<file path="src/rtl/io_port_hub_disp.sv">
// Port-I/O hub: synchronised input ports, R/W output registers, 4-digit 7-seg (hex or decimal).
// Latency: in_port 1 cycle after port_id (+2 sync for sw_in); writes same edge; decimal display 11 cycles.
// Backpressure: none; processor bus accesses always complete, repeated decimal starts queue as one pending.
module io_port_hub_disp #(
    parameter int          N_IN        = 1,
    parameter int          N_OUT       = 2,
    parameter logic [7:0]  IN_BASE     = 8'h01,
    parameter logic [7:0]  OUT_BASE    = 8'h03,
    parameter logic [7:0]  CTRL_ADDR   = 8'h0F,
    parameter int          REFRESH_DIV = 50000
) (
    input  logic                 clk,
    input  logic                 reset,
    input  logic [7:0]           port_id,
    input  logic                 write_strobe,
    input  logic [7:0]           out_port,
    output logic [7:0]           in_port,
    input  logic [8*N_IN-1:0]    sw_in,
    output logic [8*N_OUT-1:0]   out_regs,
    output logic [3:0]           an,
    output logic [6:0]           seg
);

    localparam int             CW       = (REFRESH_DIV > 1) ? $clog2(REFRESH_DIV) : 1;
    localparam logic [CW-1:0]  REF_LAST = CW'(REFRESH_DIV - 1);

    typedef enum logic [1:0] {S_IDLE, S_LOAD, S_SHIFT, S_DONE} conv_state_t;

    logic [8*N_IN-1:0] sw_meta;
    logic [8*N_IN-1:0] sw_sync;
    logic [7:0]        in_off;
    logic [7:0]        out_off;
    logic              in_hit;
    logic              out_hit;
    logic              ctrl_hit;
    logic [1:0]        ctrl;
    logic [7:0]        rd_dat;

    conv_state_t       state;
    conv_state_t       state_nxt;
    logic              conv_start;
    logic              conv_req;
    logic              do_load;
    logic              do_shift;
    logic              do_done;
    logic              take_req;
    logic [19:0]       scratch;
    logic [19:0]       scratch_adj;
    logic [2:0]        bit_cnt;
    logic [11:0]       bcd_q;

    logic [CW-1:0]     ref_cnt;
    logic [1:0]        dig_idx;
    logic              scan_live;
    logic [3:0][3:0]   dig;
    logic [3:0]        dig_on;
    logic [3:0]        cur_dig;
    logic              cur_on;
    logic [6:0]        seg_hi;

    // Address decode: offsets wrap in 8 bits so addresses below a base never hit its range.
    assign in_off   = port_id - IN_BASE;
    assign out_off  = port_id - OUT_BASE;
    assign in_hit   = (in_off < 8'(N_IN));
    assign out_hit  = (out_off < 8'(N_OUT));
    assign ctrl_hit = (port_id == CTRL_ADDR);

    // Two-flop synchroniser for the asynchronous board inputs.
    always_ff @(posedge clk) begin
        if (reset) begin
            sw_meta <= '0;
            sw_sync <= '0;
        end else begin
            sw_meta <= sw_in;
            sw_sync <= sw_meta;
        end
    end

    // Processor writes into output registers and the display control register.
    always_ff @(posedge clk) begin
        if (reset) begin
            out_regs <= '0;
            ctrl     <= 2'b00;
        end else if (write_strobe) begin
            for (int k = 0; k < N_OUT; k++) begin
                if (out_hit && (out_off == 8'(k))) begin
                    out_regs[8*k +: 8] <= out_port;
                end
            end
            if (ctrl_hit) begin
                ctrl <= out_port[1:0];
            end
        end
    end

    // Read mux; unmapped addresses read as zero.
    always_comb begin
        rd_dat = 8'h00;
        if (in_hit) begin
            for (int k = 0; k < N_IN; k++) begin
                if (in_off == 8'(k)) begin
                    rd_dat = sw_sync[8*k +: 8];
                end
            end
        end else if (out_hit) begin
            for (int k = 0; k < N_OUT; k++) begin
                if (out_off == 8'(k)) begin
                    rd_dat = out_regs[8*k +: 8];
                end
            end
        end else if (ctrl_hit) begin
            rd_dat = {6'b0, ctrl};
        end
    end

    // Registered read data, updated every cycle regardless of strobes.
    always_ff @(posedge clk) begin
        if (reset) begin
            in_port <= 8'h00;
        end else begin
            in_port <= rd_dat;
        end
    end

    // A conversion is requested by a reg-0 write in decimal mode or a CTRL write selecting decimal.
    assign conv_start = write_strobe &&
                        ((out_hit && (out_off == 8'd0) && ctrl[0]) || (ctrl_hit && out_port[0]));

    // Request flag doubles as the pending marker while a conversion is in flight.
    always_ff @(posedge clk) begin
        if (reset) begin
            conv_req <= 1'b0;
        end else if (conv_start) begin
            conv_req <= 1'b1;
        end else if (take_req) begin
            conv_req <= 1'b0;
        end
    end

    // Converter state register.
    always_ff @(posedge clk) begin
        if (reset) begin
            state <= S_IDLE;
        end else begin
            state <= state_nxt;
        end
    end

    // Converter next-state logic; DONE chains straight into LOAD when a request is pending.
    always_comb begin
        state_nxt = state;
        case (state)
            S_IDLE:  if (conv_req) state_nxt = S_LOAD;
            S_LOAD:  state_nxt = S_SHIFT;
            S_SHIFT: if (bit_cnt == 3'd7) state_nxt = S_DONE;
            S_DONE:  state_nxt = conv_req ? S_LOAD : S_IDLE;
            default: state_nxt = S_IDLE;
        endcase
    end

    // Converter control outputs.
    always_comb begin
        do_load  = (state == S_LOAD);
        do_shift = (state == S_SHIFT);
        do_done  = (state == S_DONE);
        take_req = ((state == S_IDLE) || (state == S_DONE)) && conv_req;
    end

    // Double-dabble correction: add 3 to every BCD nibble that is 5 or more before shifting.
    always_comb begin
        scratch_adj = scratch;
        for (int i = 0; i < 3; i++) begin
            if (scratch[8 + 4*i +: 4] >= 4'd5) begin
                scratch_adj[8 + 4*i +: 4] = scratch[8 + 4*i +: 4] + 4'd3;
            end
        end
    end

    // Converter datapath; the displayed BCD only changes at DONE so partial values never show.
    always_ff @(posedge clk) begin
        if (reset) begin
            scratch <= '0;
            bit_cnt <= 3'd0;
            bcd_q   <= 12'h000;
        end else begin
            if (do_load) begin
                scratch <= {12'h000, out_regs[7:0]};
                bit_cnt <= 3'd0;
            end
            if (do_shift) begin
                scratch <= {scratch_adj[18:0], 1'b0};
                bit_cnt <= bit_cnt + 3'd1;
            end
            if (do_done) begin
                bcd_q <= scratch[19:8];
            end
        end
    end

    // Digit scan: each digit stays lit for REFRESH_DIV cycles; display stays dark until reset is released.
    always_ff @(posedge clk) begin
        if (reset) begin
            ref_cnt   <= '0;
            dig_idx   <= 2'd0;
            scan_live <= 1'b0;
        end else begin
            scan_live <= 1'b1;
            if (ref_cnt == REF_LAST) begin
                ref_cnt <= '0;
                dig_idx <= dig_idx + 2'd1;
            end else begin
                ref_cnt <= ref_cnt + CW'(1);
            end
        end
    end

    // Digit selection: hex of regs 1:0, or decimal with leading-zero blanking and the top digit off.
    always_comb begin
        if (!ctrl[0]) begin
            dig    = out_regs[15:0];
            dig_on = 4'b1111;
        end else begin
            dig    = {4'h0, bcd_q};
            dig_on = {1'b0, (bcd_q[11:8] != 4'h0), (bcd_q[11:4] != 8'h00), 1'b1};
        end
        cur_dig = dig[dig_idx];
        cur_on  = scan_live && !ctrl[1] && dig_on[dig_idx];
    end

    // Hex to 7-segment decode, active-high gfedcba.
    always_comb begin
        case (cur_dig)
            4'h0: seg_hi = 7'h3F;
            4'h1: seg_hi = 7'h06;
            4'h2: seg_hi = 7'h5B;
            4'h3: seg_hi = 7'h4F;
            4'h4: seg_hi = 7'h66;
            4'h5: seg_hi = 7'h6D;
            4'h6: seg_hi = 7'h7D;
            4'h7: seg_hi = 7'h07;
            4'h8: seg_hi = 7'h7F;
            4'h9: seg_hi = 7'h6F;
            4'hA: seg_hi = 7'h77;
            4'hB: seg_hi = 7'h7C;
            4'hC: seg_hi = 7'h39;
            4'hD: seg_hi = 7'h5E;
            4'hE: seg_hi = 7'h79;
            default: seg_hi = 7'h71;
        endcase
    end

    assign an  = cur_on ? ~(4'b0001 << dig_idx) : 4'hF;
    assign seg = cur_on ? ~seg_hi : 7'h7F;

endmodule

</file>
<file path="config.mk">
export PLATFORM = asap7
export DESIGN_NAME = io_port_hub_disp
export DESIGN_NICKNAME = d
export VERILOG_FILES = /design/src/rtl/io_port_hub_disp.sv
export SDC_FILE = /design/constraint.sdc
export NUM_CORES = 1
export LEC_CHECK = 0
export ABC_AREA = 1
export BUFFER_PORTS_ARGS = -buffer_cell BUFx2_ASAP7_75t_R
export CAP_MARGIN = 0
export CORE_AREA = 1.5 1.5 12.4 15.3
export CORNER = BC
export CTS_BUF_LIST = BUFx16f_ASAP7_75t_R
export CTS_CLUSTER_DIAMETER = 20
export CTS_CLUSTER_SIZE = 40
export DETAILED_ROUTE_END_ITERATION = 6
export DIE_AREA = 0 0 13.9 16.8
export PLACE_DENSITY = 0.78
export SYNTH_ARGS = -nofsm -noshare
export SYNTH_HDL_FRONTEND = slang
export SYNTH_SLANG_ARGS = --single-unit
</file>
<file path="constraint.sdc">
# times in ps, capacitances in fF
create_clock -name clk -period 199 [get_ports clk]
set_input_delay 19.9 -clock clk [delete_from_list [all_inputs] [get_ports clk]]
set_output_delay 19.9 -clock clk [all_outputs]
set_load 2 [all_outputs]
</file>
# == Word level (Yosys, flattened, before mapping) ==
# Memory sizes are Yosys's and may differ from the RTL's.
# Cells that the tools add are included.
# word_totals
ff_bits,99
rom_bits,112
out_inout_bits,35
wordCells,94
mem_count,1
# classes
addsub,8
order_cmp,6
eq_ne,9
n_shift,1
mux,28
n_bitwise,2
n_reduce_logical,24
# mem_list
memory,depth,word_bits,rd,rd_ports_with_merged_regs,write_ports,line_no,source
(name not given),16,7,1,0,0,232,case (cur_dig)
# ops
cell,n
$mux 20,2
$mux 8,5
$mux 4,5
$add 16x1->16 const B,1
$eq 16x16->1 const B,1
$logic_not 8->1,2
$mux 16,1
$ge 4x3->1 const B,3
$mux 3,3
$add 4x2->4 const B,2
$bmux 4 s2,1
$eq 8x1->1 const B,1
$eq 8x4->1 const B,1
$logic_and 1x1->1,8
$lt 8x1->1 const B,1
$lt 8x2->1 const B,1
$pmux 2 s4,1
$reduce_and 2->1,4
$reduce_bool 8->1,1
$sub 8x1->8 const B,1
$sub 8x2->8 const B,1
$mux 7,1
$not 7->7,1
$mux 2,3
other kinds (19),27

# == Logic depth before layout (Yosys ltp) ==
# logic_depth
ltp_word,7
ltp_mapped,11
depth_no_buf,10

# == Worst setup path after synthesis ==
# OpenSTA, ideal clock, no wires.
# synth_timing
path_type,reg-to-output
start,register ctrl[0]
end,output seg[6]
arrival_time_ps,191.3
path_slack_ps,-12.2
stages_incl_launch_ff,10
path_buffers,1
cell_sequence,DFFHQNx1 -> BUFx5 -> NOR2x1 -> OAI21x1 -> NAND2x1 -> AOI21x1 -> INVx5 -> AOI21x1 -> OAI21x1 -> NAND2x2
# synth_between
elab_chain_len,6
elab_cells_between_ends,10
# synth_rtl
element,line_no,source
start: declaration,36,logic [1:0] ctrl;
start signal: assignment,91,ctrl <= out_port[1:0];
$mux 16,219,if (!ctrl[0]) begin
$bmux 4 s2,226,cur_dig = dig[dig_idx];
$mux 4 (not written as such),226,
$mem_v2 16x7,n/a,
$not 7->7,253,assign seg = cur_on ? ~seg_hi : 7'h7F;
$mux 7 (*),253,
end: declaration,21,output logic [6:0] seg
# Mark *: on every way between the ends. The rest lies on a longest branch, timed or not. The select of a mux whose other input is x is not followed.

# == Worst setup path in the final report ==
# layout_timing
start,register ctrl[0]
end,output seg[3]
# The elaborated chain is that of the path after synthesis.

==> results by stage <==
Drt:
- For this block, the routed nets add up to 1.51 mm of wire.
- In the routed layout, each cell is associated on average with a via count of 6.35.
- After the first detailed-routing iteration, the DRC count stood at 123.
- The length of the first detailed-routing pass in iterations is 4.
- The detail route stage leaves a number of antenna-violating nets equal to 0.
- The detailed router placed 5538 vias in this run.
- The post-route M2 wirelength is 546 um.
- Detailed routing placed a total of 794 um of wire on M3.
- In the routed design, unresolved DRC markers number 0.
- The routed wirelength normalized by instance count is 1.73 um.
- The wire length on M4 is 127 um.

Power:
- The register share of total power is 46.2%.
- The analysis attributes to net switching a power of 409 uW.
- The leakage power is 0.0698 uW.
- The worst ir drop on vdd is 8.53 mV.
- For this design the ratio of total power to cell area is 17100 nW/um^2.
- The proportion of power drawn by combinational gates is 5.2%.
- Cell internal power was estimated by the tool at 1240 uW.
- The clock network fraction of design power is 48.6%.
- The switching part of the total is 24.8%.

GRT:
- The first global-routing pass estimated 2.51 mm of wire.
- The via count of the first global-routing pass is 5450.
- The maximum number of pins on one net before global-route repair is 33.
- Global routing used 8.06% of the available tracks across all layers.
- The overflow left after global routing is 0.

Timing:
- The final setup violation count is 11.
- At the pin with the least slew margin, the transition time is 79.9 ps.
- The top achievable clock speed is 3780 MHz.
- The hold violation count in the final report was 1.
- Once routing completed, OpenROAD measured the worst setup slack at -65.5 ps.
- Setup repair after global routing could not meet its margin everywhere.
- Across the routed clock network, the largest skew measured is 7.53 ps.
- The shortest period the worst path allows is 265 ps.
- The share of the cycle needed by the critical path after routing is 133%.
- The max-slew violation count came to 0.
- Setup total negative slack on the finished layout was measured at -620 ps.
- The remaining max-slew budget at the tightest pin is 75.0%.
- The worst hold-check slack is -0.0686 ps.

Setup path:
- The worst setup path is captured at an output port.
- Walking the worst path, the cells encountered are BUFx6f -> BUFx6f -> NOR2x2 -> OAI21x1 -> NAND2x1 -> AOI21x1 -> BUFx6f -> AOI21x1 -> AOI21x1 -> NAND2x2 -> BUFx3.
- Data on the critical path is required at its endpoint by 179 ps.
- The largest driver fanout on the critical path is 6.
- STA classifies the critical path startpoint as a flip-flop.
- The cell with the biggest individual delay on the critical path is DFFHQNx2.
- The most critical setup path has its startpoint at ctrl[0].
- The critical path in this run is classified as reg -> out.
- Data on the critical path arrives at its endpoint at 245 ps.
- In this design, the stage delay of the slowest critical-path cell is 54 ps.
- The worst setup slack for register-to-register paths is 10 ps.
- The startpoint of the most critical register-to-register path is ref_cnt[1].

Final layout:
- The post-layout utilization of the core is 66.0%.
- The post-route netlist has 37.8% of its cells at a drive strength greater than 1.
- Compared with the post-synthesis result, the final layout area differs by 23.1%.
- In the final design database the tool counted 794 nets.
- The antenna diode count is 0.
- After filler insertion, the fill cell instance count of the layout stands at 741.

Synthesis:
- Summing every instance area after synthesis gives 78.5 sq um.
- By count the netlist is led by DFFHQNx1 (99), INVx1 (84), NAND2x1 (70).
- The number of distinct standard cells referenced by the synthesized netlist is 36.
- Sequential elements use 36.8% of the synthesized area.
- Synthesis handed over a netlist of 633 instances.
- The area share of the largest cell type after synthesis is 36.8%.
- In the post-synthesis netlist, the biggest area contributors are DFFHQNx1 (37%), NAND2x1 (7.8%), NOR2x1 (7.6%).
- The predominant post-synthesis flop cell is DFFHQNx1.
- For this run, the number of Yosys warnings is 1.
- In this run, synthesis produced a sequential element count of 99.
- The most frequent cell after synthesis is DFFHQNx1.
- Summed over all instances, the cell type with the most area after synthesis is DFFHQNx1.
- In this run the mean area of a mapped cell was 0.124 sq um.
- The share of async-settable or async-resettable flops after synthesis is 0%.
- The number of nets handed over by synthesis was 660.

Die:
- The initialized floorplan defines 50 standard-cell rows.
- For this design the top-level I/O count stands at 62.
- The floorplan die height is 16.8 um.
- The area of the core is 147 sq um.
- The floorplan step set the die width to 13.9 um.
- The starting density of the core is 53.6%.
- The die footprint is 234 sq um.

Placement:
- The wire-length estimate of the detail-placed layout is 1.17 mm.
- The last weighted congestion value of the routability-driven placer is 0.535.
- The number of buffer cells added on primary ports is 61.

Outcome:
- The run finished, with violations left.
- The final reports fail on hold timing, setup timing.

Clock tree:
- The number of clock sinks seen by CTS is 99.
- Clock-pin slew was measured on the worst setup and hold paths at 11 ps.
- The CTS tree is built.
- The buffer cell driving the clock tree root is BUFx16f.
- The total clock buffers created by CTS is 9.
- Clock latency on the worst-skew pair, taken at its later pin, is 42 ps.
- The maximum clock insertion buffer count is 2.
- In this run the number of H-tree levels came out at 3.

Min path:
- The hold path startpoint is out_port[0].
- The tightest min-delay check is of the in -> reg type.

Run:
- The max capacitance violation total is 0.
-- area by class of cell --
type | instances | area [sq um] | share of cell area [%]
clock inverters | 7 | 1.22 | 1.27
multi-input cells | 416 | 43.5 | 45.0
clock buffers | 9 | 2.89 | 2.99
flip-flops and latches | 99 | 28.9 | 29.9
inverters | 90 | 4.20 | 4.34
repair buffers | 151 | 13.1 | 13.6
well taps | 100 | 2.92 | 3.02
-- cells in the final DEF, fill, tap and decap left out, types with 3 or more instances in the layout --
| master | Yosys | final |
|---|---|---|
| NOR2x2 | 7 | 8 |
| AOI21x1 | 42 | 42 |
| INVx2 | 3 | 3 |
| AND3x1 | 16 | 16 |
| NAND3x1 | 20 | 20 |
| AO21x1 | 35 | 35 |
| INVx3 | 1 | 3 |
| INVx5 | 1 | 5 |
| NAND2x2 | 7 | 11 |
| OA21x2 | 26 | 26 |
| OR2x2 | 8 | 8 |
| NOR2x1 | 68 | 67 |
| AO32x1 | 5 | 5 |
| AO22x1 | 9 | 9 |
| INVx1 | 84 | 82 |
| BUFx2 | 19 | 68 |
| AND2x2 | 41 | 40 |
| BUFx6f | 3 | 15 |
| BUFx16f | 0 | 9 |
| OAI21x1 | 29 | 29 |
| NAND2x1 | 70 | 66 |
| OA211x2 | 16 | 16 |
| BUFx3 | 3 | 67 |
| DFFHQNx1 | 99 | 98 |
-- final timing paths --
check                              endpoint  cells past startpoint
worst max-delay path                 seg[3]                     11
worst min-delay path            out_regs[8]                      2
worst max register to register   ref_cnt[9]                      7
worst min register to register   sw_sync[3]                      1
-- power by group through the flow --
stage / sequential (uW) / combinational, uW / clock, uW
after floorplan: 785 / 49.4 / 0
after global placement: 785 / 77.3 / 0
after detailed placement: 785 / 78.6 / 0
after CTS: 763 / 85.3 / 804
after global routing: 762 / 89.9 / 826
final: 762 / 85.9 / 802
-- registers in the layout, summed over array words and instances (netlist names) --
register and count:
scratch 20, scan_live 1, sw_sync 8, ctrl 2, conv_req 1, bit_cnt 3, bcd_q 12, state 2
ref_cnt 16, dig_idx 2, sw_meta 8, in_port 8, out_regs 16
-- kinds of logic after synthesis --
group | after synthesis | share of synthesized area (%)
buffers and inverters | 118 | 8.33
DFF | 99 | 36.8
AOI/OAI and AO/OA | 163 | 22.7
and+or+nand+nor | 249 | 31.4
xor gates and xnor gates | 4 | 0.817
-- stage by stage --
| step | total power, uW | hold WS (ps) | instances | instance area (sq um) | setup slack, ps |
|---|---|---|---|---|---|
| 2_1_floorplan | 835 | 22.1 | 633 | 78.6 | -12.2 |
| 3_3_place_gp | 862 | 32.9 | 832 | 89.9 | -16.2 |
| 3_5_place_dp | 864 | 33.1 | 832 | 89.9 | -21.2 |
| 4_1_cts | 1650 | 0.149 | 869 | 96.2 | -62.4 |
| 5_1_grt | 1680 | 0.714 | 872 | 96.7 | -72.2 |
| 6_report | 1650 | -0.0686 | 872 | 96.7 | -65.5 |
-- what timing repair did --
item | CTS | global route
setup buffers | 6 | 1
endpoints found under the setup margin | 11 | 11
gates cloned | 2 | 0
endpoints found under the hold margin | 13 | 2
pin swaps | 11 | 15
hold buffers | 13 | 2
gates resized for setup | 21 | 8
-- worst max-delay path: cells and delay by family (launching register included) --
family / cells / cell delay (ps)
buffers and inverters: 4 / 70
AND/OR/NAND/NOR: 3 / 28
flip-flops: 1 / 54
AO/OA/AOI/OAI: 4 / 46
-- per-layer routing --
metal | up-vias | GRT usage (%) | part of all wire [%]
M7 | - | 0 | 0
M6 | 0 | 0 | 0
M4 | 31 | 2.32 | 8.4
M3 | 234 | 17.5 | 53
M2 | 2966 | 16.9 | 36
M1 | 2307 | - | -
M5 | 0 | 2.08 | 2.4
No activity file was read; power rests on OpenSTA's default activity.
